Note: the PDK is modified. The flow below ran on IHP SG13G2 with a modified .lib file, in which the cells' delays, pin capacitances and power were randomly rescaled. The results are therefore not those of the original IHP SG13G2. The other PDK files (.lef, .gds, wire RC) are unchanged.

File: config.mk
export PLATFORM = ihp-sg13g2
export DESIGN_NAME = quad_decoder
export DESIGN_NICKNAME = d
export VERILOG_FILES = /design/src/rtl/quad_pkg.sv /design/src/rtl/quad_input_filter.sv /design/src/rtl/quad_decoder.sv
export SDC_FILE = /design/constraint.sdc
export NUM_CORES = 1
export LEC_CHECK = 0
export ABC_AREA = 1
export BUFFER_PORTS_ARGS = -buffer_cell sg13g2_buf_2
export CORE_MARGIN = 18
export CORE_UTILIZATION = 58
export DETAILED_ROUTE_END_ITERATION = 8
export LIB_FILES = /design/modified/sg13g2_stdcell_typ_1p20V_25C.lib
export PLACE_DENSITY_LB_ADDON = 0.05
export SLEW_MARGIN = 20
export SYNTH_ARGS = -nofsm -noshare
export SYNTH_HDL_FRONTEND = slang
export SYNTH_SLANG_ARGS = --single-unit
File: constraint.sdc
create_clock -name clk -period 2.3 [get_ports clk]
set_input_delay 0.23 -clock clk [delete_from_list [all_inputs] [get_ports clk]]
set_output_delay 0.23 -clock clk [all_outputs]
set_load 0.02 [all_outputs]
File: src/rtl/quad_pkg.sv
// Shared types and Gray-code helpers for the quadrature decoder.
package quad_pkg;

    typedef enum logic {
        INIT,
        TRACK
    } state_t;

    // Phase pair packed as {A, B}
    typedef logic [1:0] phase_t;

    // Gray codes in counting-up order (A leads B)
    localparam phase_t GRAY_0 = 2'b00;
    localparam phase_t GRAY_1 = 2'b10;
    localparam phase_t GRAY_2 = 2'b11;
    localparam phase_t GRAY_3 = 2'b01;

    // Successor of a phase code when the encoder turns in the up direction
    function automatic phase_t next_up(input phase_t p);
        phase_t n;
        case (p)
            GRAY_0:  n = GRAY_1;
            GRAY_1:  n = GRAY_2;
            GRAY_2:  n = GRAY_3;
            default: n = GRAY_0;
        endcase
        return n;
    endfunction

endpackage

File: src/rtl/quad_input_filter.sv
// Synchronizer chain plus persistence filter for one encoder phase.
module quad_input_filter #(
    parameter int SYNC_STAGES = 2,
    parameter int FILTER_LEN  = 3
) (
    input  logic clk,
    input  logic rstn,
    input  logic phase_i,
    output logic level_o
);

    localparam int CW = $clog2(FILTER_LEN + 1);
    localparam logic [CW-1:0] CNT_LAST = CW'(FILTER_LEN - 1);

    logic [SYNC_STAGES-1:0] sync_q;
    logic [CW-1:0]          cnt_q, cnt_d;
    logic                   level_q, level_d;
    logic                   sample;

    assign sample  = sync_q[SYNC_STAGES-1];
    assign level_o = level_q;

    // Count consecutive samples that disagree with the accepted level
    always_comb begin
        cnt_d   = '0;
        level_d = level_q;
        if (sample != level_q) begin
            if (cnt_q == CNT_LAST) begin
                level_d = sample;
            end else begin
                cnt_d = cnt_q + 1'b1;
            end
        end
    end

    // Synchronizer shift and filter state registers
    always_ff @(posedge clk or negedge rstn) begin
        if (!rstn) begin
            sync_q  <= '0;
            cnt_q   <= '0;
            level_q <= 1'b0;
        end else begin
            sync_q  <= {sync_q[SYNC_STAGES-2:0], phase_i};
            cnt_q   <= cnt_d;
            level_q <= level_d;
        end
    end

endmodule

File: src/rtl/quad_decoder.sv
// Quadrature decoder: filtered A/B phases to an up/down position count.
module quad_decoder
    import quad_pkg::*;
#(
    parameter int WIDTH       = 16,
    parameter int SYNC_STAGES = 2,
    parameter int FILTER_LEN  = 3
) (
    input  logic             clk,
    input  logic             rstn,
    input  logic             quad_a,
    input  logic             quad_b,
    input  logic             clear,
    input  logic             err_clr,
    output logic [WIDTH-1:0] count_out,
    output logic             dir,
    output logic             step,
    output logic             err
);

    // After reset the filters still hold 0 while the pins may sit elsewhere;
    // INIT keeps re-adopting the filtered pair until the pipeline has
    // flushed, so a steady pin level at release never looks like motion.
    localparam int SETTLE = SYNC_STAGES + FILTER_LEN;
    localparam int SW     = $clog2(SETTLE + 1);
    localparam logic [SW-1:0] SETTLE_LAST = SW'(SETTLE);

    logic             fa, fb;
    phase_t           cur, prev_q;
    state_t           state_q;
    logic [SW-1:0]    settle_q;
    logic [WIDTH-1:0] count_q;
    logic             dir_q, step_q, err_q;
    logic             mv_up, mv_dn, mv_bad;

    quad_input_filter #(
        .SYNC_STAGES(SYNC_STAGES),
        .FILTER_LEN (FILTER_LEN)
    ) u_filt_a (
        .clk    (clk),
        .rstn   (rstn),
        .phase_i(quad_a),
        .level_o(fa)
    );

    quad_input_filter #(
        .SYNC_STAGES(SYNC_STAGES),
        .FILTER_LEN (FILTER_LEN)
    ) u_filt_b (
        .clk    (clk),
        .rstn   (rstn),
        .phase_i(quad_b),
        .level_o(fb)
    );

    assign count_out = count_q;
    assign dir       = dir_q;
    assign step      = step_q;
    assign err       = err_q;

    // Classify the transition from the previous phase pair to the current one
    always_comb begin
        cur    = {fa, fb};
        mv_up  = (cur == next_up(prev_q));
        mv_dn  = (prev_q == next_up(cur));
        mv_bad = ((cur ^ prev_q) == 2'b11);
    end

    // FSM, previous-phase register, position counter and status flags
    always_ff @(posedge clk or negedge rstn) begin
        if (!rstn) begin
            state_q  <= INIT;
            settle_q <= '0;
            prev_q   <= GRAY_0;
            count_q  <= '0;
            dir_q    <= 1'b1;
            step_q   <= 1'b0;
            err_q    <= 1'b0;
        end else begin
            step_q <= 1'b0;
            prev_q <= cur;
            if (clear) begin
                count_q <= '0;
            end
            if (err_clr) begin
                err_q <= 1'b0;
            end
            case (state_q)
                INIT: begin
                    if (settle_q == SETTLE_LAST) begin
                        state_q <= TRACK;
                    end else begin
                        settle_q <= settle_q + 1'b1;
                    end
                end
                TRACK: begin
                    if (mv_up) begin
                        dir_q <= 1'b1;
                        if (!clear) begin
                            count_q <= count_q + 1'b1;
                            step_q  <= 1'b1;
                        end
                    end else if (mv_dn) begin
                        dir_q <= 1'b0;
                        if (!clear) begin
                            count_q <= count_q - 1'b1;
                            step_q  <= 1'b1;
                        end
                    end else if (mv_bad) begin
                        err_q <= 1'b1;
                    end
                end
                default: state_q <= INIT;
            endcase
        end
    end

endmodule
File: ihp-sg13g2_excerpts/config.mk
# Excerpt of ihp-sg13g2/config.mk
# A value set with ?= is a default, which the design's own settings replace.
export DONT_USE_CELLS += \
sg13g2_lgcp_1 \
sg13g2_sighold \
sg13g2_slgcp_1 \
sg13g2_dfrbp_2
export IO_PLACER_V ?= Metal2
export IO_PLACER_H ?= Metal3
export CORE_MARGIN ?= 17.5
export PLACE_DENSITY ?= 0.65
export MIN_ROUTING_LAYER    ?= Metal2
export MAX_ROUTING_LAYER    ?= Metal5
File: ihp-sg13g2_excerpts/tech.lef
# Excerpt of ihp-sg13g2/lef/sg13g2_tech.lef
LAYER Metal1
  TYPE ROUTING ;
  DIRECTION HORIZONTAL ;
  PITCH 0.42 ;
  WIDTH 0.16 ;
END Metal1
LAYER Metal2
  TYPE ROUTING ;
  DIRECTION VERTICAL ;
  PITCH 0.48 ;
  WIDTH 0.20 ;
END Metal2
LAYER Metal3
  TYPE ROUTING ;
  DIRECTION HORIZONTAL ;
  PITCH 0.42 ;
  WIDTH 0.20 ;
END Metal3
LAYER Metal4
  TYPE ROUTING ;
  DIRECTION VERTICAL ;
  PITCH 0.48 ;
  WIDTH 0.20 ;
END Metal4
LAYER Metal5
  TYPE ROUTING ;
  DIRECTION HORIZONTAL ;
  PITCH 0.42 ;
  WIDTH 0.20 ;
END Metal5
# Excerpt of ihp-sg13g2/lef/sg13g2_stdcell.lef
SITE CoreSite
  CLASS CORE ;
  SIZE 0.48 BY 3.78 ;
END CoreSite
File: ihp-sg13g2_excerpts/setRC.tcl
# Excerpt of ihp-sg13g2/setRC.tcl
# kohm/um and pF/um, for estimates until the routed wires are extracted.
set_layer_rc -layer Metal2 -resistance 2.53519E-03 -capacitance 1.69121E-04
set_layer_rc -layer Metal3 -resistance 1.54329E-03 -capacitance 1.82832E-04
set_layer_rc -layer Metal4 -resistance 6.31424E-04 -capacitance 1.66454E-04
set_layer_rc -layer Metal5 -resistance 6.84051E-04 -capacitance 8.57431E-05
set_wire_rc -signal -resistance 2.07259E-03 -capacitance 1.73072E-04
set_wire_rc -clock -resistance 2.48603E-03 -capacitance 1.44812E-04
File: ihp-sg13g2_excerpts/modified/cells.lib
/* modified .lib (not the original values) */
/* Excerpt of the modified library that the flow read. Cells: for some kinds of gate, the type with
   the most total area after synthesis (run 1). It also covers part of the worst setup path after
   layout (run 1). Some of that path's arcs have their delay table, with only the index points near
   the path's slews and loads. Of an arc's conditions, only those that set its delay on the path are
   kept. Further tables are examples, with their first few index points only. Other cells,
   attributes and tables are omitted. */
/* /design/modified/sg13g2_stdcell_typ_1p20V_25C.lib (modified) */
library (sg13g2_stdcell_typ_1p20V_25C) {
  delay_model : table_lookup;
  capacitive_load_unit (1,pf);
  leakage_power_unit : "1pW";
  time_unit : "1ns";
  voltage_unit : "1V";
  input_threshold_pct_fall : 50;
  input_threshold_pct_rise : 50;
  nom_voltage : 1.2;
  output_threshold_pct_fall : 50;
  output_threshold_pct_rise : 50;
  slew_lower_threshold_pct_fall : 20;
  slew_lower_threshold_pct_rise : 20;
  slew_upper_threshold_pct_fall : 80;
  slew_upper_threshold_pct_rise : 80;
  power_lut_template (POWER_7x7ds1) {
    variable_1 : input_transition_time;
    variable_2 : total_output_net_capacitance;
  }
  lu_table_template (TIMING_DELAY_7x7ds1) {
    variable_1 : input_net_transition;
    variable_2 : total_output_net_capacitance;
  }
  power_lut_template (passive_POWER_7x1ds1) {
    variable_1 : input_transition_time;
  }
  cell (sg13g2_a21oi_1) {
    area : 9.072;
    cell_leakage_power : 43.5013;
    pin (Y) {
      direction : "output";
      function : "!((A1*A2)+B1)";
      max_capacitance : 0.3;
    }
    pin (A1) {
      direction : "input";
      capacitance : 0.00313448;
      rise_capacitance : 0.00310536;
      fall_capacitance : 0.0031636;
    }
    pin (A2) {
      direction : "input";
      capacitance : 0.00317147;
      rise_capacitance : 0.00321965;
      fall_capacitance : 0.00312329;
    }
    pin (B1) {
      direction : "input";
      capacitance : 0.00299342;
      rise_capacitance : 0.00306675;
      fall_capacitance : 0.0029201;
    }
  }
  cell (sg13g2_a22oi_1) {
    area : 10.8486;
    pin (Y) {
      direction : "output";
      function : "!((A1*A2)+(B1*B2))";
      max_capacitance : 0.3;
      timing () {
        related_pin : "A2";
        timing_sense : negative_unate;
        timing_type : combinational;
        when : "(A1 * B1)";
        cell_fall (TIMING_DELAY_7x7ds1) {
          index_1 ("0.0186, 0.0966, 0.174");
          index_2 ("0.001, 0.0234, 0.039");
          values ( \
            "0.0469308, 0.139051, 0.201329", \
            "0.076214, 0.175263, 0.237931", \
            "0.0961359, 0.206944, 0.271904" \
          );
        }
      }
    }
    pin (A1) {
      direction : "input";
      capacitance : 0.00322775;
      rise_capacitance : 0.00320379;
      fall_capacitance : 0.00325172;
    }
    pin (A2) {
      direction : "input";
      capacitance : 0.00321952;
      rise_capacitance : 0.00327294;
      fall_capacitance : 0.0031661;
    }
    pin (B1) {
      direction : "input";
      capacitance : 0.00315938;
      rise_capacitance : 0.00330205;
      fall_capacitance : 0.00301673;
    }
    pin (B2) {
      direction : "input";
      capacitance : 0.00313601;
      rise_capacitance : 0.00320194;
      fall_capacitance : 0.00307008;
    }
  }
  cell (sg13g2_and4_1) {
    area : 14.5152;
    cell_leakage_power : 56.2063;
    pin (X) {
      direction : "output";
      function : "(A*B*C*D)";
      max_capacitance : 0.3;
      timing () {
        related_pin : "A";
        timing_sense : positive_unate;
        timing_type : combinational;
        cell_rise (TIMING_DELAY_7x7ds1) {
          index_1 ("0.0186, 0.0966, 0.174");
          index_2 ("0.001, 0.0234, 0.039");
          values ( \
            "0.0944399, 0.163219, 0.201041", \
            "0.119404, 0.188753, 0.226507", \
            "0.139793, 0.209903, 0.247909" \
          );
        }
      }
    }
    pin (A) {
      direction : "input";
      capacitance : 0.00317549;
      rise_capacitance : 0.00315758;
      fall_capacitance : 0.00319341;
    }
    pin (B) {
      direction : "input";
      capacitance : 0.00334436;
      rise_capacitance : 0.00339055;
      fall_capacitance : 0.00329816;
    }
    pin (C) {
      direction : "input";
      capacitance : 0.00333819;
      rise_capacitance : 0.00339686;
      fall_capacitance : 0.00327953;
    }
    pin (D) {
      direction : "input";
      capacitance : 0.00334886;
      rise_capacitance : 0.00342018;
      fall_capacitance : 0.00327753;
    }
  }
  cell (sg13g2_buf_4) {
    area : 14.5152;
    cell_leakage_power : 205.786;
    pin (X) {
      direction : "output";
      function : "A";
      max_capacitance : 1.2;
      timing () {
        related_pin : "A";
        timing_sense : positive_unate;
        timing_type : combinational;
        cell_rise (TIMING_DELAY_7x7ds1) {
          index_1 ("0.0186, 0.0966");
          index_2 ("0.001, 0.0936, 0.156");
          values ( \
            "0.0786576, 0.162584, 0.211448", \
            "0.124944, 0.210183, 0.258793" \
          );
        }
      }
    }
    pin (A) {
      direction : "input";
      capacitance : 0.00336896;
      rise_capacitance : 0.00351187;
      fall_capacitance : 0.00322605;
    }
  }
  cell (sg13g2_dfrbpq_1) {
    area : 48.9888;
    cell_leakage_power : 209.312;
    pin (Q) {
      direction : "output";
      function : "IQ";
      max_capacitance : 0.3;
      timing () {
        related_pin : "CLK";
        timing_sense : non_unate;
        timing_type : rising_edge;
        cell_rise (TIMING_DELAY_7x7ds1) {
          index_1 ("0.0186, 0.0966, 0.174");
          index_2 ("0.0234, 0.039");
          values ( \
            "0.274729, 0.328441", \
            "0.32203, 0.375886", \
            "0.35371, 0.407552" \
          );
        }
      }
    }
    pin (CLK) {
      direction : "input";
      capacitance : 0.00299125;
      rise_capacitance : 0.0032069;
      fall_capacitance : 0.00273967;
      internal_power () {
        rise_power (passive_POWER_7x1ds1) {
          index_1 ("0.0186, 0.0966, 0.174");
          values ( \
            "0.0152446, 0.0147115, 0.0147479" \
          );
        }
      }
    }
    pin (D) {
      direction : "input";
      capacitance : 0.00153319;
      rise_capacitance : 0.00152229;
      fall_capacitance : 0.0015441;
    }
    pin (RESET_B) {
      direction : "input";
      capacitance : 0.00549359;
      rise_capacitance : 0.00550432;
      fall_capacitance : 0.00548465;
    }
    ff (IQ,IQN) {
      clear : "RESET_B'";
      clocked_on : "CLK";
      next_state : "D";
    }
  }
  cell (sg13g2_inv_1) {
    area : 5.4432;
    cell_leakage_power : 23.9412;
    pin (Y) {
      direction : "output";
      function : "!(A)";
      max_capacitance : 0.3;
      timing () {
        related_pin : "A";
        timing_sense : negative_unate;
        timing_type : combinational;
        cell_fall (TIMING_DELAY_7x7ds1) {
          index_1 ("0.0966, 0.174, 0.3294");
          index_2 ("0.001, 0.0234, 0.039");
          values ( \
            "0.0619074, 0.183846, 0.242552", \
            "0.0786346, 0.236956, 0.306028", \
            "0.0997902, 0.31643, 0.405534" \
          );
        }
      }
      internal_power () {
        related_pin : "A";
        rise_power (POWER_7x7ds1) {
          index_1 ("0.0186, 0.0966");
          index_2 ("0.001, 0.0234, 0.039");
          values ( \
            "0.00135135, 0.00173775, 0.00173244", \
            "0.00135095, 0.00152266, 0.00159088" \
          );
        }
      }
    }
    pin (A) {
      direction : "input";
      capacitance : 0.00278143;
      rise_capacitance : 0.00283162;
      fall_capacitance : 0.00273124;
    }
  }
  cell (sg13g2_mux2_2) {
    area : 19.9584;
    cell_leakage_power : 142.274;
    pin (X) {
      direction : "output";
      function : "(!S*A0)+(S*A1)";
      max_capacitance : 0.6;
      timing () {
        related_pin : "A0";
        timing_sense : positive_unate;
        timing_type : combinational;
        cell_rise (TIMING_DELAY_7x7ds1) {
          index_1 ("0.0186, 0.0966");
          index_2 ("0.001, 0.0468");
          values ( \
            "0.111614, 0.208025", \
            "0.158334, 0.2553" \
          );
        }
      }
    }
    pin (A0) {
      direction : "input";
      capacitance : 0.00382547;
      rise_capacitance : 0.00387994;
      fall_capacitance : 0.00377099;
    }
    pin (A1) {
      direction : "input";
      capacitance : 0.00396787;
      rise_capacitance : 0.00402253;
      fall_capacitance : 0.00391321;
    }
    pin (S) {
      direction : "input";
      capacitance : 0.00695821;
      rise_capacitance : 0.00702227;
      fall_capacitance : 0.00689414;
    }
  }
  cell (sg13g2_nand2_1) {
    area : 7.2576;
    cell_leakage_power : 31.6858;
    pin (Y) {
      direction : "output";
      function : "!(A*B)";
      max_capacitance : 0.3;
      timing () {
        related_pin : "A";
        timing_sense : negative_unate;
        timing_type : combinational;
        cell_rise (TIMING_DELAY_7x7ds1) {
          index_1 ("0.0186, 0.0966, 0.174");
          index_2 ("0.001, 0.0234, 0.039");
          values ( \
            "0.0286247, 0.109444, 0.163921", \
            "0.0550691, 0.163186, 0.219607", \
            "0.0682659, 0.205768, 0.268927" \
          );
        }
      }
    }
    pin (A) {
      direction : "input";
      capacitance : 0.00282821;
      rise_capacitance : 0.00286909;
      fall_capacitance : 0.00278734;
    }
    pin (B) {
      direction : "input";
      capacitance : 0.00291856;
      rise_capacitance : 0.00303411;
      fall_capacitance : 0.002803;
    }
  }
  cell (sg13g2_nor2_1) {
    area : 7.2576;
    cell_leakage_power : 52.2418;
    pin (Y) {
      direction : "output";
      function : "!(A+B)";
      max_capacitance : 0.3;
      internal_power () {
        related_pin : "B";
        rise_power (POWER_7x7ds1) {
          index_1 ("0.0186, 0.0966, 0.174");
          index_2 ("0.001, 0.0234, 0.039");
          values ( \
            "0.00268379, 0.00318576, 0.00318878", \
            "0.00258356, 0.00288144, 0.00292411", \
            "0.0027687, 0.00285486, 0.00287774" \
          );
        }
      }
    }
    pin (A) {
      direction : "input";
      capacitance : 0.00316231;
      rise_capacitance : 0.00313267;
      fall_capacitance : 0.00319195;
    }
    pin (B) {
      direction : "input";
      capacitance : 0.00303582;
      rise_capacitance : 0.00311248;
      fall_capacitance : 0.00295915;
    }
  }
  cell (sg13g2_nor2_2) {
    area : 10.8864;
    pin (Y) {
      direction : "output";
      function : "!(A+B)";
      max_capacitance : 0.3;
      timing () {
        related_pin : "A";
        timing_sense : negative_unate;
        timing_type : combinational;
        cell_rise (TIMING_DELAY_7x7ds1) {
          index_1 ("0.0186, 0.0966");
          index_2 ("0.001, 0.0234, 0.039");
          values ( \
            "0.050819, 0.137002, 0.195512", \
            "0.0809192, 0.176598, 0.236136" \
          );
        }
      }
    }
    pin (A) {
      direction : "input";
      capacitance : 0.00603545;
      rise_capacitance : 0.0059879;
      fall_capacitance : 0.006083;
    }
    pin (B) {
      direction : "input";
      capacitance : 0.00582849;
      rise_capacitance : 0.00598116;
      fall_capacitance : 0.00567581;
    }
  }
  cell (sg13g2_o21ai_1) {
    area : 9.072;
    cell_leakage_power : 86.1152;
    pin (Y) {
      direction : "output";
      function : "!((A1+A2)*B1)";
      max_capacitance : 0.3;
      timing () {
        related_pin : "A2";
        timing_sense : negative_unate;
        timing_type : combinational;
        cell_rise (TIMING_DELAY_7x7ds1) {
          index_1 ("0.0186, 0.0966");
          index_2 ("0.001, 0.0234");
          values ( \
            "0.0608232, 0.225019", \
            "0.0914133, 0.262072" \
          );
        }
      }
    }
    pin (A1) {
      direction : "input";
      capacitance : 0.00367499;
      rise_capacitance : 0.00377596;
      fall_capacitance : 0.00357402;
    }
    pin (A2) {
      direction : "input";
      capacitance : 0.00364125;
      rise_capacitance : 0.00384502;
      fall_capacitance : 0.00343749;
    }
    pin (B1) {
      direction : "input";
      capacitance : 0.0034985;
      rise_capacitance : 0.00359659;
      fall_capacitance : 0.00340041;
    }
  }
  cell (sg13g2_xnor2_1) {
    area : 14.5152;
    cell_leakage_power : 66.2208;
    pin (Y) {
      direction : "output";
      function : "!(A^B)";
      max_capacitance : 0.3;
      timing () {
        related_pin : "A";
        timing_sense : non_unate;
        timing_type : combinational;
        cell_rise (TIMING_DELAY_7x7ds1) {
          index_1 ("0.0186, 0.0966, 0.174");
          index_2 ("0.001, 0.0234");
          values ( \
            "0.0783304, 0.268438", \
            "0.11799, 0.31476", \
            "0.142628, 0.354768" \
          );
        }
      }
    }
    pin (A) {
      direction : "input";
      capacitance : 0.00674615;
      rise_capacitance : 0.00678598;
      fall_capacitance : 0.00670632;
    }
    pin (B) {
      direction : "input";
      capacitance : 0.00610597;
      rise_capacitance : 0.00613153;
      fall_capacitance : 0.00608041;
    }
  }
}
(results with the modified .lib)
* Word-level counts from Yosys, hierarchy flattened
Index checks and enable logic that the tools add are counted.
** Storage, ports and cells
- Register bits after elaboration :: 35
- Bits of input ports :: 6
- Output and inout bits :: 19
- Logic and storage cells :: 65
** Operators by class
- Add/subtract/negate cells :: 5
- Equality and inequality tests :: 12
- Mux-type cells :: 25
- Bitwise logic cells :: 3
- Reduce and logical (&&, ||, !) cells :: 7
** Operators with widths (count)
- 16-bit 2-to-1 mux :: 6
- 16-bit by 1-bit adder with 16-bit output, second input constant :: 1
- 16-bit by 1-bit subtractor with 16-bit output, second input constant :: 1
- 2-bit equality test, second input constant :: 7
- 1-bit 2-to-1 mux :: 13
- 2-bit one-hot mux with 3 select lines :: 2
- 2-bit 2-to-1 mux :: 4
- 2-bit AND reduction :: 4
- 2-bit by 1-bit adder with 2-bit output, second input constant :: 2
- 2-bit equality test :: 2
- 2-bit zero test :: 2
- 3-bit by 1-bit adder with 3-bit output, second input constant :: 1
- 3-bit equality test, second input constant :: 1
- 1-bit != test :: 2
- 1-bit NOT :: 2
- 2-bit nonzero test :: 1
- 2-bit XOR :: 1

* Logic depth before layout (Yosys ltp)
Gate-level depths: netlist (run 1).
- Depth after elaboration :: 6
- Depth in mapped cells :: 10
- Depth with buffers taken out :: 10

* Cells and area by module
A second synthesis (run 1) with hierarchy kept.
** Unflattened totals
- Cell total of the unflattened synthesis :: 252
- Area, all modules :: 3626.7 sq um
** By module, submodules not included
- quad_decoder :: instances 1, cells each 216, area each 2882.8 sq um, sequential area each 1224.7 sq um
- quad_input_filter :: instances 2, cells each 18, area each 372.0 sq um, sequential area each 244.9 sq um

* Worst setup path after synthesis (run 1)
No wires, ideal clock.
- Path kind :: register to register
- From :: reg count_q[0] (netlist: count_out[0])
- To :: reg count_q[13] (netlist: count_out[13])
- Library setup time :: 0.162 ns
- Data arrival time :: 1.451 ns
- Setup slack :: 0.688 ns
- Cell stages (with the launch flop) :: 10
- Period minus slack after synthesis :: 1.612 ns
- Cells stage by stage :: dfrbpq_1 -> nor2_2 -> and4_1 -> nand2_2 -> nor3_2 -> and4_2 -> and3_1 -> xnor2_1 -> a21oi_1 -> o21ai_1
** On the way
- Word-level cells in the longest chain between the ends :: 5
- Elaborated cells between the ends (all ways) :: 7
- Those cells by class :: add/sub (2); mux (5)
** RTL lines
- from (decl) :: RTL line quad_decoder.sv:32 : logic [WIDTH-1:0] count_q;
- from (signal assigned) :: RTL line quad_decoder.sv:100 : count_q <= count_q + 1'b1;
- from (signal assigned) :: RTL line quad_decoder.sv:106 : count_q <= count_q - 1'b1;
- 16-bit by 1-bit subtractor with 16-bit output :: RTL line quad_decoder.sv:106
- 16-bit 2-to-1 mux :: RTL line quad_decoder.sv:105 : if (!clear) begin
- 16-bit 2-to-1 mux :: RTL line quad_decoder.sv:103 : end else if (mv_dn) begin
- 16-bit 2-to-1 mux * :: RTL line quad_decoder.sv:97 : if (mv_up) begin
- 16-bit 2-to-1 mux * :: RTL line quad_decoder.sv:88 : case (state_q)
Every way passes the cells marked *; elsewhere a longest branch is shown, timed or not.
A chain may end at the register's enable or synchronous reset.

* Worst setup path after layout (run 1)
- From :: reg u_filt_b.level_q (netlist: u_filt_b.level_o)
- To :: reg count_q[12] (netlist: count_out[12])
** On the way
- Word-level cells in the longest chain between the ends :: 6
- Elaborated cells between the ends (all ways) :: 9
- Those cells by class :: eq/ne (4); mux (4); reduce/logical (1)
** RTL lines
- from (decl) :: RTL line quad_input_filter.sv:17 : logic level_q, level_d;
- from (signal assigned) :: RTL line quad_input_filter.sv:45 : level_q <= level_d;
- 2-bit equality test or 2-bit zero test (tied branches) :: RTL line quad_pkg.sv:21 : case (p)
- 2-bit one-hot mux with 3 select lines :: RTL line quad_pkg.sv:21
- 2-bit equality test :: RTL line quad_decoder.sv:65 : mv_dn = (prev_q == next_up(cur));
- 16-bit 2-to-1 mux :: RTL line quad_decoder.sv:103
- 16-bit 2-to-1 mux * :: RTL line quad_decoder.sv:97
- 16-bit 2-to-1 mux * :: RTL line quad_decoder.sv:88
Marked as above.

* Cells and area after synthesis (run 1), for the excerpt's cell types
** Cells by type
- dfrbpq_1 :: count 35, total area 1714.6 sq um
- nor2_1 :: count 32, total area 232.2 sq um
- inv_1 :: count 40, total area 217.7 sq um
- o21ai_1 :: count 24, total area 217.7 sq um
- nand2_1 :: count 29, total area 210.5 sq um
- a21oi_1 :: count 19, total area 172.4 sq um
- xnor2_1 :: count 10, total area 145.2 sq um
- a22oi_1 :: count 10, total area 108.5 sq um
- and4_1 :: count 4, total area 58.1 sq um
- nor2_2 :: count 5, total area 54.4 sq um
- buf_4 :: count 2, total area 29.0 sq um
- mux2_2 :: count 1, total area 20.0 sq um
- other types (16) :: count 37, total area 399.2 sq um
- total :: count 248, total area 3579.4 sq um

* Worst setup path after layout (run 1), arc by arc
Extracted parasitics: loads include the wires, and delays are computed at the effective capacitance, not at the whole load.
** Launch
- Path kind :: register to register
- Clock arrival at the launching flip-flop :: 0.2498 ns
** Arc by arc
- dfrbpq_1 :: arc CLK -> Q, transitions rise -> rise, input wire delay 0.0000 ns, input slew 0.0446 ns, fanout 5, load capacitance 0.0324 pF, cell delay 0.3211 ns, arrival at the output 0.5709 ns
- xnor2_1 :: arc A -> Y, transitions rise -> rise, input wire delay 0.0004 ns, input slew 0.1693 ns, fanout 2, load capacitance 0.0106 pF, cell delay 0.2316 ns, arrival at the output 0.8030 ns
- inv_1 :: arc A -> Y, transitions rise -> fall, input wire delay 0.0001 ns, input slew 0.1787 ns, fanout 1, load capacitance 0.0072 pF, cell delay 0.1239 ns, arrival at the output 0.9269 ns
- nor2_2 :: arc A -> Y, transitions fall -> rise, input wire delay 0.0000 ns, input slew 0.0862 ns, fanout 3, load capacitance 0.0160 pF, cell delay 0.1399 ns, arrival at the output 1.0669 ns
- inv_1 :: arc A -> Y, transitions rise -> fall, input wire delay 0.0001 ns, input slew 0.1141 ns, fanout 1, load capacitance 0.0068 pF, cell delay 0.0996 ns, arrival at the output 1.1665 ns
- nor2_2 :: arc B -> Y, transitions fall -> rise, input wire delay 0.0001 ns, input slew 0.0676 ns, fanout 8, load capacitance 0.0409 pF, cell delay 0.2221 ns, arrival at the output 1.3887 ns
- inv_2 :: arc A -> Y, transitions rise -> fall, input wire delay 0.0005 ns, input slew 0.2349 ns, fanout 8, load capacitance 0.0368 pF, cell delay 0.2243 ns, arrival at the output 1.6135 ns
- nor2_1 :: arc A -> Y, transitions fall -> rise, input wire delay 0.0006 ns, input slew 0.1806 ns, fanout 1, load capacitance 0.0046 pF, cell delay 0.1343 ns, arrival at the output 1.7484 ns
- a22oi_1 :: arc A2 -> Y, transitions rise -> fall, input wire delay 0.0000 ns, input slew 0.0934 ns, fanout 1, load capacitance 0.0061 pF, cell delay 0.0973 ns, arrival at the output 1.8458 ns
- o21ai_1 :: arc A2 -> Y, transitions fall -> rise, input wire delay 0.0000 ns, input slew 0.0809 ns, fanout 1, load capacitance 0.0038 pF, cell delay 0.1066 ns, arrival at the output 1.9524 ns
** At the end point
- Data arrival time :: 1.9524 ns
- Data required time :: 2.3880 ns
- Setup slack :: 0.4356 ns

(results with the modified .lib)
==> reports/metrics.csv, run 1 <==
stage,metric,value,unit
finish,layout-drive-gt1-share,17.5,%
worst_setup_path,critPathLaunchType,register,
timing,slew_violations,0,
die,die_x,115,um
timing,setup_tns,0,ns
global_route,grt_use_metal3,9.63,%
detailed_routing,drt_iter0_drc,99,
timing,setup_viol,0,
place,dp_hpwl,4510,um
synth,syn_nets,254,
timing,hold_viol_final,0,
timing,worstMarginPinSlew,0.287,ns
power_and_ir_drop,power_leakage,0.0619,uW
finish,fin_nets,294,
worst_setup_path,required,2.39,ns
synth,synth.avg_cell_area,14.4,um^2
outcome,outcome,"finished, final reports clean",
finish,syn_to_final_growth,12.2,%
cts,clockBufferDepth,2,
worst_setup_path,worst_ep_arrival_time,1.95,ns
place,post_dp_cell_area,3810,um^2
detailed_routing,ant_nets,0,
min_path,min_path_type,in -> reg,
die,dieArea,13100,um^2
global_route,grt_busiest_layer,Metal2,
global_route,grtUsagemetal4,0,%
cts,path_clk_slew,0.04,ns
die,dieHeight,115,um
worst_setup_path,criticalPathCategory,reg -> reg,
cts,cts_sinks,35,
global_route,gr-usage-metal2,19.2,%
timing,period_minus_slack,1.86,ns
synth,synth-seq-cells,35,
cts,cts_hold_buf,0,
cts,numCtsBuffers,9,
worst_setup_path,crit_buf_inv,3,
global_route,grt_usage,6.91,%
detailed_routing,post_drt_wl_per_cell,20.6,um
detailed_routing,routed_wl,5990,um
die,num_rows,20,
global_route,grt_pass1_vias,1614,
die,io_pins,25,
synth,syn-cell-area,3580,um^2
global_route,grt_pass1_wl,9960,um
cts,clockRootBuffer,buf_4,
synth,ys_warn_count,1,
global_route,grt_max_degree,9,
worst_setup_path,end_kind,register,
finish,nFillCells,289,
worst_setup_path,cpLargestDelayFamily,simple AND/OR/NAND/NOR gates,
global_route,globalRoute.totalOverflow,0,
timing,relSlewSlack,88.6,%
detailed_routing,vias,1679,
detailed_routing,dr.pass1.iters,4,
cts,cts_max_level,3,
cts,cts_tree,done,
place,place_congestion,0.454,
synth,ys.flop_type,dfrbpq_1,
detailed_routing,route.detailed.drc,0,
synth,ys_types,28,
run,max_cap_viol_count,0,
synth,yosysSeqAreaShare,47.9,%
power_and_ir_drop,p_per_area,742,nW/um^2
die,core_region_area,5910,um^2
worst_setup_path,cp_cell_sequence,xnor2_1 > inv_1 > nor2_2 > inv_1 > nor2_2 > inv_2 > nor2_1 > a22oi_1 > o21ai_1,
place,port_buffers,24,
timing,hold_slack,0.0767,ns
timing,fmax,536,MHz
synth,synthCells,248,
worst_setup_path,cp_max_fo,8,
finish,n_antenna_cell,0,
die,tapCellCount,0,
cts,postCtsSetupRepairBufs,0,
timing,grt_setup_unrepaired,no,
cts,insertion_delay,0.25,ns
worst_setup_path,crit_path_top_delay_cell,dfrbpq_1,
detailed_routing,viasPerCell,5.77,
power_and_ir_drop,peakVddDrop,7.18,mV
timing,drv_fanout,0,
timing,post-route-period-util,81.1,%
timing,fin_skew,0.00548,ns
die,initial_utilization,60.5,%
finish,fin_area,4020,um^2
global_route,antenna_found_initial,0,
worst_setup_path,max_stage_delay,0.32,ns
cts,postCtsResizedCells,0,
==> final cells by class <==
class | count | area, um^2 | area share, %
flip-flops and latches | 35 | 1710 | 42.7
multi-input cells | 165 | 1560 | 39.0
clock buffers | 14 | 203 | 5.06
repair buffers | 34 | 290 | 7.23
inverters | 43 | 243 | 6.06
==> final timing paths <==
kind	start	to	slack [ns]	cells past startpoint
max	u_filt_b.level_o$_DFFE_PN0P_	count_out[12]$_DFF_PN0_	0.44	9
min	quad_a	u_filt_a.sync_q[0]$_DFF_PN0_	0.08	1
max reg2reg	u_filt_b.level_o$_DFFE_PN0P_	count_out[12]$_DFF_PN0_	0.44	9
min reg2reg	u_filt_a.sync_q[0]$_DFF_PN0_	u_filt_a.sync_q[1]$_DFF_PN0_	0.25	0
max in group asynchronous	rstn	count_out[0]$_DFF_PN0_	1.41	3
min in group asynchronous	rstn	err$_DFF_PN0_	0.26	1
==> worst register-to-register path: cells and delay by family (launching register included) <==
| kind | cells | stage delay, ns |
|---|---|---|
| buf+inv | 3 | 0.44 |
| flops | 1 | 0.32 |
| compound gates | 2 | 0.21 |
| xor+xnor | 1 | 0.23 |
| simple gates | 3 | 0.49 |
==> cells in the mapped netlist, types with 2 or more instances <==
| library cell | count | area share, % |
|---|---|---|
| xor2_1 | 2 | 0.81 |
| and3_1 | 4 | 1.4 |
| inv_1 | 40 | 6.1 |
| nor3_2 | 2 | 0.91 |
| inv_2 | 2 | 0.41 |
| and4_1 | 4 | 1.6 |
| o21ai_1 | 24 | 6.1 |
| nand4_1 | 2 | 0.61 |
| and2_1 | 2 | 0.51 |
| nor3_1 | 7 | 1.8 |
| buf_1 | 2 | 0.41 |
| nor2_2 | 5 | 1.5 |
| a22oi_1 | 10 | 3.0 |
| nand3_1 | 5 | 1.3 |
| dfrbpq_1 | 35 | 48 |
| a21oi_1 | 19 | 4.8 |
| nand2b_1 | 3 | 0.76 |
| nor2_1 | 32 | 6.5 |
| xnor2_1 | 10 | 4.1 |
| buf_4 | 2 | 0.81 |
| nand2_1 | 29 | 5.9 |
==> stage by stage <==
step	utilization [%]	total power, uW	instances	worst slack, ns
after floorplan	-	2290	248	0.688
after global placement	64.4	2550	277	0.508
after detailed placement	64.4	2560	277	0.449
after CTS	67.9	2990	291	0.429
after global routing	67.9	3130	291	0.199
final	67.9	2980	291	0.436
==> power breakdown <==
group	switching, uW	internal [uW]
registers	142	1510
clock network	152	280
logic	543	352
total	836	2140
==> layer usage <==
layer   up-vias  wire length [um]
Metal2      723              3360
Metal4        0               163
Metal1      921                 -
Metal3       35              2460
Metal5        -                 0
==> state kept, by name, indices dropped and copies added, names as in the netlist <==
signal,count
settle_q,3
step,1
u_filt_a.level_o,1
u_filt_b.sync_q,2
u_filt_b.level_o,1
u_filt_a.sync_q,2
state_q,1
u_filt_a.cnt_q,2
prev_q,2
err,1
dir,1
u_filt_b.cnt_q,2
count_out,16
==> cells by family (layout without fill, tap and decap cells) <==
kind of cell | count (synthesis) | after routing | share of synthesized area, %
xor gates and xnor gates | 12 | 12 | 4.87
muxes | 2 | 2 | 1.06
AOI/OAI and AO/OA | 53 | 53 | 13.9
buffers and inverters | 48 | 91 | 8.41
DFF | 35 | 35 | 47.9
and+or+nand+nor | 98 | 98 | 23.8
==> placed cells by master, fill, tap and decap left out <==
cell type and n:
o21ai_1 24, xnor2_1 10, inv_2 2, nor4_1 1, and4_1 4, buf_1 10, buf_4 14, a21oi_1 19
inv_4 1, nand2b_1 3, dfrbpq_1 35, and2_1 2, nand2_2 1, and3_1 4, nor3_2 2, nor2_2 5
xor2_1 2, nor3_1 7, mux2_1 1, nand4_1 2, and4_2 1, a22oi_1 10, nand3_1 5, mux2_2 1
inv_1 40, nand2_1 29, nor2_1 32, buf_2 24
Note: power is estimated with default switching activity, not from simulation.
==> run 2: changes to the inputs <==
--- a/config.mk
+++ b/config.mk
@@ -8,7 +8,7 @@
 export ABC_AREA = 1
 export BUFFER_PORTS_ARGS = -buffer_cell sg13g2_buf_2
 export CORE_MARGIN = 18
-export CORE_UTILIZATION = 58
+export CORE_UTILIZATION = 52
 export DETAILED_ROUTE_END_ITERATION = 8
 export LIB_FILES = /design/modified/sg13g2_stdcell_typ_1p20V_25C.lib
 export PLACE_DENSITY_LB_ADDON = 0.05
==> constraint.sdc (replaced) <==
create_clock -name clk -period 1.55 [get_ports clk]
set_input_delay 0.155 -clock clk [delete_from_list [all_inputs] [get_ports clk]]
set_output_delay 0.155 -clock clk [all_outputs]
set_load 0.02 [all_outputs]
(results with the modified .lib)
==> run 2 against run 1 <==
The run now ends with setup timing unresolved. Die area rose by 7.8%. Non-clock buffer count rose by 42. Register-to-register slack got worse by 0.48 ns. Final cell count rose by 14%. Routed wire length rose by 9.9%. Power rose by 62%. Count of clock-buffer cells in the layout did not move. Flip-flop and latch count did not move. Cell area rose by 11%. Sequential power rose by 46%. First-iteration DRC count fell by 12%. Global-route usage barely moved. Critical endpoint is now count_out[13]$_DFF_PN0_.
==> reports/metrics.csv, run 2 (synthesis gave the netlist of run 1 again) <==
stage,metric,value,unit
detailed_routing,dr.pass1.iters,4,
power_and_ir_drop,finalPower,4810,uW
detailed_routing,wl_metal4,103,um
timing,post-route-period-util,103,%
die,dieArea,14200,um^2
place,port_buffers,24,
power_and_ir_drop,p_comb_share,36.5,%
detailed_routing,viasPerCell,5.54,
finish,final_common_cell,buf_1,
global_route,antenna_found_initial,0,
die,io_pins,25,
power_and_ir_drop,peakVddDrop,14.7,mV
worst_setup_path,end_kind,register,
place,post_dp_cell_area,4040,um^2
die,die_x,119,um
worst_setup_path,required,1.64,ns
timing,fmax,628,MHz
power_and_ir_drop,p_seq_share,50.0,%
place,place_congestion,0.464,
finish,multi_input_area,1620,um^2
global_route,grt_pass1_wl,10900,um
cts,cts_max_level,3,
global_route,grtUsagemetal4,0,%
timing,grt_setup_unrepaired,yes,
finish,n_antenna_cell,0,
timing,slew_violations,0,
die,dieHeight,119,um
finish,regArea,1730,um^2
worst_setup_path,criticalPathCategory,reg -> reg,
timing,layout_setup_ws,-0.0418,ns
detailed_routing,post_drt_wl_per_cell,19.8,um
detailed_routing,wl_metal3,2920,um
detailed_routing,ant_nets,0,
power_and_ir_drop,switching_share,28.2,%
run,max_cap_viol_count,0,
die,core_region_area,6550,um^2
power_and_ir_drop,p_int,3450,uW
cts,cts_tree,done,
global_route,grt_max_degree,9,
detailed_routing,vias,1845,
power_and_ir_drop,p_clk_share,13.5,%
place,dp_hpwl,4900,um
timing,setup_viol,2,
worst_setup_path,cp_max_fo,4,
cts,clockBufferDepth,2,
timing,worstMarginPinSlew,0.285,ns
outcome,violations,setup timing,
finish,fin_area,4470,um^2
worst_setup_path,worst_ep_arrival_time,1.68,ns
finish,final_cells,333,
finish,fin_nets,336,
timing,period_minus_slack,1.59,ns
global_route,grt_pass1_vias,1852,
detailed_routing,routed_wl,6580,um
timing,setup_tns,-0.0610,ns
finish,syn_to_final_growth,24.8,%
finish,nFillCells,348,
global_route,globalRoute.totalOverflow,0,
timing,drv_fanout,0,
outcome,outcome,finished with violations,
cts,cts_sinks,35,
global_route,grt_use_metal3,10.7,%
timing,hold_slack,0.126,ns
cts,path_clk_slew,0.05,ns
detailed_routing,wl_metal2,3560,um
finish,layout-drive-gt1-share,26.1,%
detailed_routing,route.detailed.drc,0,
global_route,gr-usage-metal2,17.7,%
timing,fin_skew,0.0106,ns
timing,relSlewSlack,88.6,%
place,dp_cells,306,
power_and_ir_drop,power.switching,1360,uW
timing,hold_viol_final,0,
die,tapCellCount,0,
detailed_routing,drt_iter0_drc,87,
worst_setup_path,critPathLaunchType,register,
power_and_ir_drop,p_per_area,1080,nW/um^2
global_route,grt_busiest_layer,Metal2,
die,num_rows,21,
power_and_ir_drop,power_leakage,0.0665,uW
finish,layout_common_cells,"43 x buf_1, 34 x inv_1, 28 x buf_2",
die,initial_utilization,54.6,%
cts,clockRootBuffer,buf_4,
min_path,min_path_type,in -> reg,
global_route,grt_usage,6.88,%
cts,numCtsBuffers,9,
cts,insertion_delay,0.25,ns
finish,largest_reg_flops,16,
run 2: cell count changes in the layout (fill, tap and decap cells not counted), moves of 4 or more:
cell / previous run / this run
a21oi_1: 19 / 15
a21oi_2: 0 / 4
buf_1: 10 / 43
buf_2: 24 / 28
dfrbpq_1: 35 / 26
dfrbpq_2: 0 / 9
inv_1: 40 / 34
inv_2: 2 / 7
nor2_1: 32 / 27
nor2_2: 5 / 10
run 2: metrics by stage:
stage,utilization (%),setup WS [ns]
floorplan,-,0.00120
global placement,61.7,-0.00502
detailed placement,61.7,-0.0496
CTS,65.7,-0.0661
global route,68.2,-0.172
finish,68.2,-0.0418
run 2: per-layer routing:
metal   vias up  part of all wire (%)
Metal1     1002                     -
Metal2      817                    54
Metal3       26                    44
Metal4        0                   1.6
Metal5        -                     0
run 2: worst paths after layout:
kind	start	endpoint	slack, ns	depth (start not counted)
max	count_out[2]$_DFF_PN0_	count_out[13]$_DFF_PN0_	-0.04	9
min	err_clr	err$_DFF_PN0_	0.13	3
max reg2reg	count_out[2]$_DFF_PN0_	count_out[13]$_DFF_PN0_	-0.04	9
min reg2reg	u_filt_b.sync_q[0]$_DFF_PN0_	u_filt_b.sync_q[1]$_DFF_PN0_	0.24	0
max in group asynchronous	rstn	count_out[4]$_DFF_PN0_	0.98	2
min in group asynchronous	rstn	count_out[12]$_DFF_PN0_	0.19	1
run 2: power groups by stage:
stage               registers (uW)  clock network [uW]  logic, uW
floorplan                     2550                   0        863
global placement              2420                   0       1520
detailed placement            2430                   0       1530
CTS                           2400                 660       1590
global route                  2430                 702       1960
finish                        2410                 650       1750
run 2: area by class of cell:
type,instances,share of cell area (%)
Multi-Input combinational cell,165,36.4
Inverter,43,5.77
Timing Repair Buffer,76,14.6
Clock buffer,14,4.55
Sequential cell,35,38.7
run 2: timing repair:
| item | in CTS | in global routing |
|---|---|---|
| endpoints found under the setup margin | 11 | 16 |
| cloned | 0 | 0 |
| gates resized for setup | 7 | 22 |
| setup buffers | 3 | 11 |
| hold buffers | 2 | 0 |
| pin swaps | 8 | 21 |
| hold endpoints to repair | 2 | 0 |
run 2: worst max-delay path, cell delays in order, from the launching register on:
cell and delay, ns:
dfrbpq_2 0.25, nor2_2 0.10, and4_1 0.15, nand2_2 0.10, nor3_2 0.20, and4_2 0.20, and3_1 0.12, xnor2_1 0.14
a21oi_1 0.09, o21ai_1 0.08
==> run 3: changes to the inputs <==
--- a/config.mk
+++ b/config.mk
@@ -12,7 +12,8 @@
 export DETAILED_ROUTE_END_ITERATION = 8
 export LIB_FILES = /design/modified/sg13g2_stdcell_typ_1p20V_25C.lib
 export PLACE_DENSITY_LB_ADDON = 0.05
-export SLEW_MARGIN = 20
+export SKIP_CTS_REPAIR_TIMING = 1
+export SLEW_MARGIN = 25
 export SYNTH_ARGS = -nofsm -noshare
 export SYNTH_HDL_FRONTEND = slang
 export SYNTH_SLANG_ARGS = --single-unit
(results with the modified .lib)
==> run 3 against run 2 <==
The run still ends with setup timing unresolved. Final cell count increased by 0.90%. Sequential power is essentially flat. Worst hold slack gained 0.0039 ns. Critical path depth did not move. Setup slack got worse by 0.013 ns. Combinational power about the same. Flip-flop and latch count unchanged. Cell area up 1.1%. Register-to-register slack about the same. Routed wire length is 1.1% higher.
==> reports/metrics.csv, run 3 (synthesis gave the netlist of run 1 again) <==
stage,metric,value,unit
die,dieArea,14200,um^2
min_path,holdCritStartpoint,err_clr,
place,place_congestion,0.464,
finish,regArea,1730,um^2
finish,final_common_cell,buf_1,
power_and_ir_drop,p_per_area,1070,nW/um^2
place,dp_hpwl,4900,um
global_route,globalRoute.totalOverflow,0,
cts,clockRootBuffer,buf_4,
global_route,grt_busiest_layer,Metal2,
timing,relSlewSlack,88.7,%
worst_setup_path,rr_startpoint,u_filt_a.level_o$_DFFE_PN0P_,
global_route,grt_pass1_wl,10800,um
worst_setup_path,critPathLaunch,u_filt_a.level_o$_DFFE_PN0P_,
run,max_cap_viol_count,0,
detailed_routing,route.detailed.drc,0,
timing,post-route-period-util,104,%
global_route,grt_usage,6.79,%
detailed_routing,viasPerCell,5.51,
worst_setup_path,cp_max_fo,4,
global_route,antenna_found_initial,0,
min_path,min_path_type,in -> reg,
min_path,holdPathStages,3,
detailed_routing,post_drt_wl_per_cell,19.8,um
cts,insertion_delay,0.25,ns
power_and_ir_drop,peakVddDrop,13.7,mV
die,die_x,119,um
timing,fmax,623,MHz
finish,fin_area,4520,um^2
finish,syn_to_final_growth,26.2,%
timing,fin_skew,0.0118,ns
worst_setup_path,rrSetupSlack,-0.05,ns
timing,worstMarginPinSlew,0.284,ns
outcome,outcome,finished with violations,
global_route,grt_use_metal3,10.5,%
cts,clockBufferDepth,2,
timing,hold_slack,0.130,ns
power_and_ir_drop,p_clk_share,13.4,%
die,dieHeight,119,um
place,port_buffers,24,
finish,n_antenna_cell,0,
worst_setup_path,r2r_cells,9,
cts,numCtsBuffers,9,
detailed_routing,routed_wl,6650,um
cts,cts_max_level,3,
finish,layout_common_cells,"46 x buf_1, 36 x inv_1, 27 x nor2_1, 27 x buf_2",
die,initial_utilization,54.6,%
power_and_ir_drop,power_leakage,0.0658,uW
cts,cts_tree,done,
finish,multi_input_area,1620,um^2
die,core_region_area,6550,um^2
power_and_ir_drop,switching_share,28.1,%
place,post_dp_cell_area,4040,um^2
worst_setup_path,r2r-end,count_out[13]$_DFF_PN0_,
timing,grt_setup_unrepaired,yes,
detailed_routing,ant_nets,0,
cts,cts_sinks,35,
power_and_ir_drop,p_comb_share,36.8,%
die,io_pins,25,
power_and_ir_drop,power.switching,1360,uW
timing,drv_fanout,0,
timing,slew_violations,0,
min_path,min_to,err$_DFF_PN0_,
worst_setup_path,worst_ep_arrival_time,1.70,ns
finish,nFillCells,347,
timing,setup_viol,7,
finish,fin_nets,339,
timing,period_minus_slack,1.60,ns
die,num_rows,21,
power_and_ir_drop,p_int,3480,uW
detailed_routing,dr.pass1.iters,4,
global_route,gr-usage-metal2,17.6,%
finish,largest_reg_flops,16,
detailed_routing,vias,1850,
global_route,grtUsagemetal4,0,%
worst_setup_path,end_kind,register,
timing,hold_viol_final,0,
timing,layout_setup_ws,-0.0548,ns
global_route,grt_max_degree,9,
worst_setup_path,criticalPathCategory,reg -> reg,
outcome,violations,setup timing,
die,tapCellCount,0,
global_route,grt_pass1_vias,1824,
worst_setup_path,required,1.64,ns
detailed_routing,drt_iter0_drc,88,
power_and_ir_drop,p_seq_share,49.8,%
finish,layout-drive-gt1-share,25.3,%
cts,path_clk_slew,0.05,ns
worst_setup_path,critPathLaunchType,register,
[run 3: critical path, stage by stage (launching register included)]
cell and delay (ns):
dfrbpq_2 0.24, xor2_1 0.18, nor2_2 0.16, inv_4 0.08, nor3_2 0.17, and4_2 0.20
and3_1 0.12, xnor2_1 0.14, a21oi_1 0.09, o21ai_1 0.08
[run 3: worst max path at each step]
stage | end | slack (ns)
2_1_floorplan | count_out[13]$_DFF_PN0_ | 0.001
3_3_place_gp | count_out[14]$_DFF_PN0_ | -0.005
3_5_place_dp | count_out[13]$_DFF_PN0_ | -0.05
4_1_cts | count_out[13]$_DFF_PN0_ | -0.10
5_1_grt | count_out[4]$_DFF_PN0_ | -0.20
6_report | count_out[13]$_DFF_PN0_ | -0.05
[run 3: power groups by stage]
| stage | Sequential (uW) | Clock [uW] | Combinational [uW] |
|---|---|---|---|
| final | 2410 | 649 | 1780 |
| after global routing | 2430 | 702 | 1980 |
| after CTS | 2400 | 660 | 1540 |
| after detailed placement | 2430 | 0 | 1530 |
| after global placement | 2420 | 0 | 1520 |
| after floorplan | 2550 | 0 | 863 |
[run 3: routing by layer]
metal / part of all wire (%) / routed length (um)
Metal2: 53 / 3540
Metal3: 44 / 2950
Metal5: 0 / 0
Metal4: 2.4 / 160
[run 3: through the flow]
step	TNS (ns)	util (%)	std cells	setup WS [ns]	power, uW
after floorplan	0	-	248	0.00120	3410
after global placement	-0.00800	61.7	306	-0.00502	3940
after detailed placement	-0.149	61.7	306	-0.0496	3950
after CTS	-0.443	64.8	320	-0.104	4610
after global routing	-2.02	68.9	336	-0.198	5110
final	-0.155	68.9	336	-0.0548	4840
[run 3: area by class of cell]
class	instances	area share, %
clock buffer	14	4.50
inverter	43	5.62
multi-input combinational	165	35.9
sequential	35	38.3
timing repair buffer	79	15.6
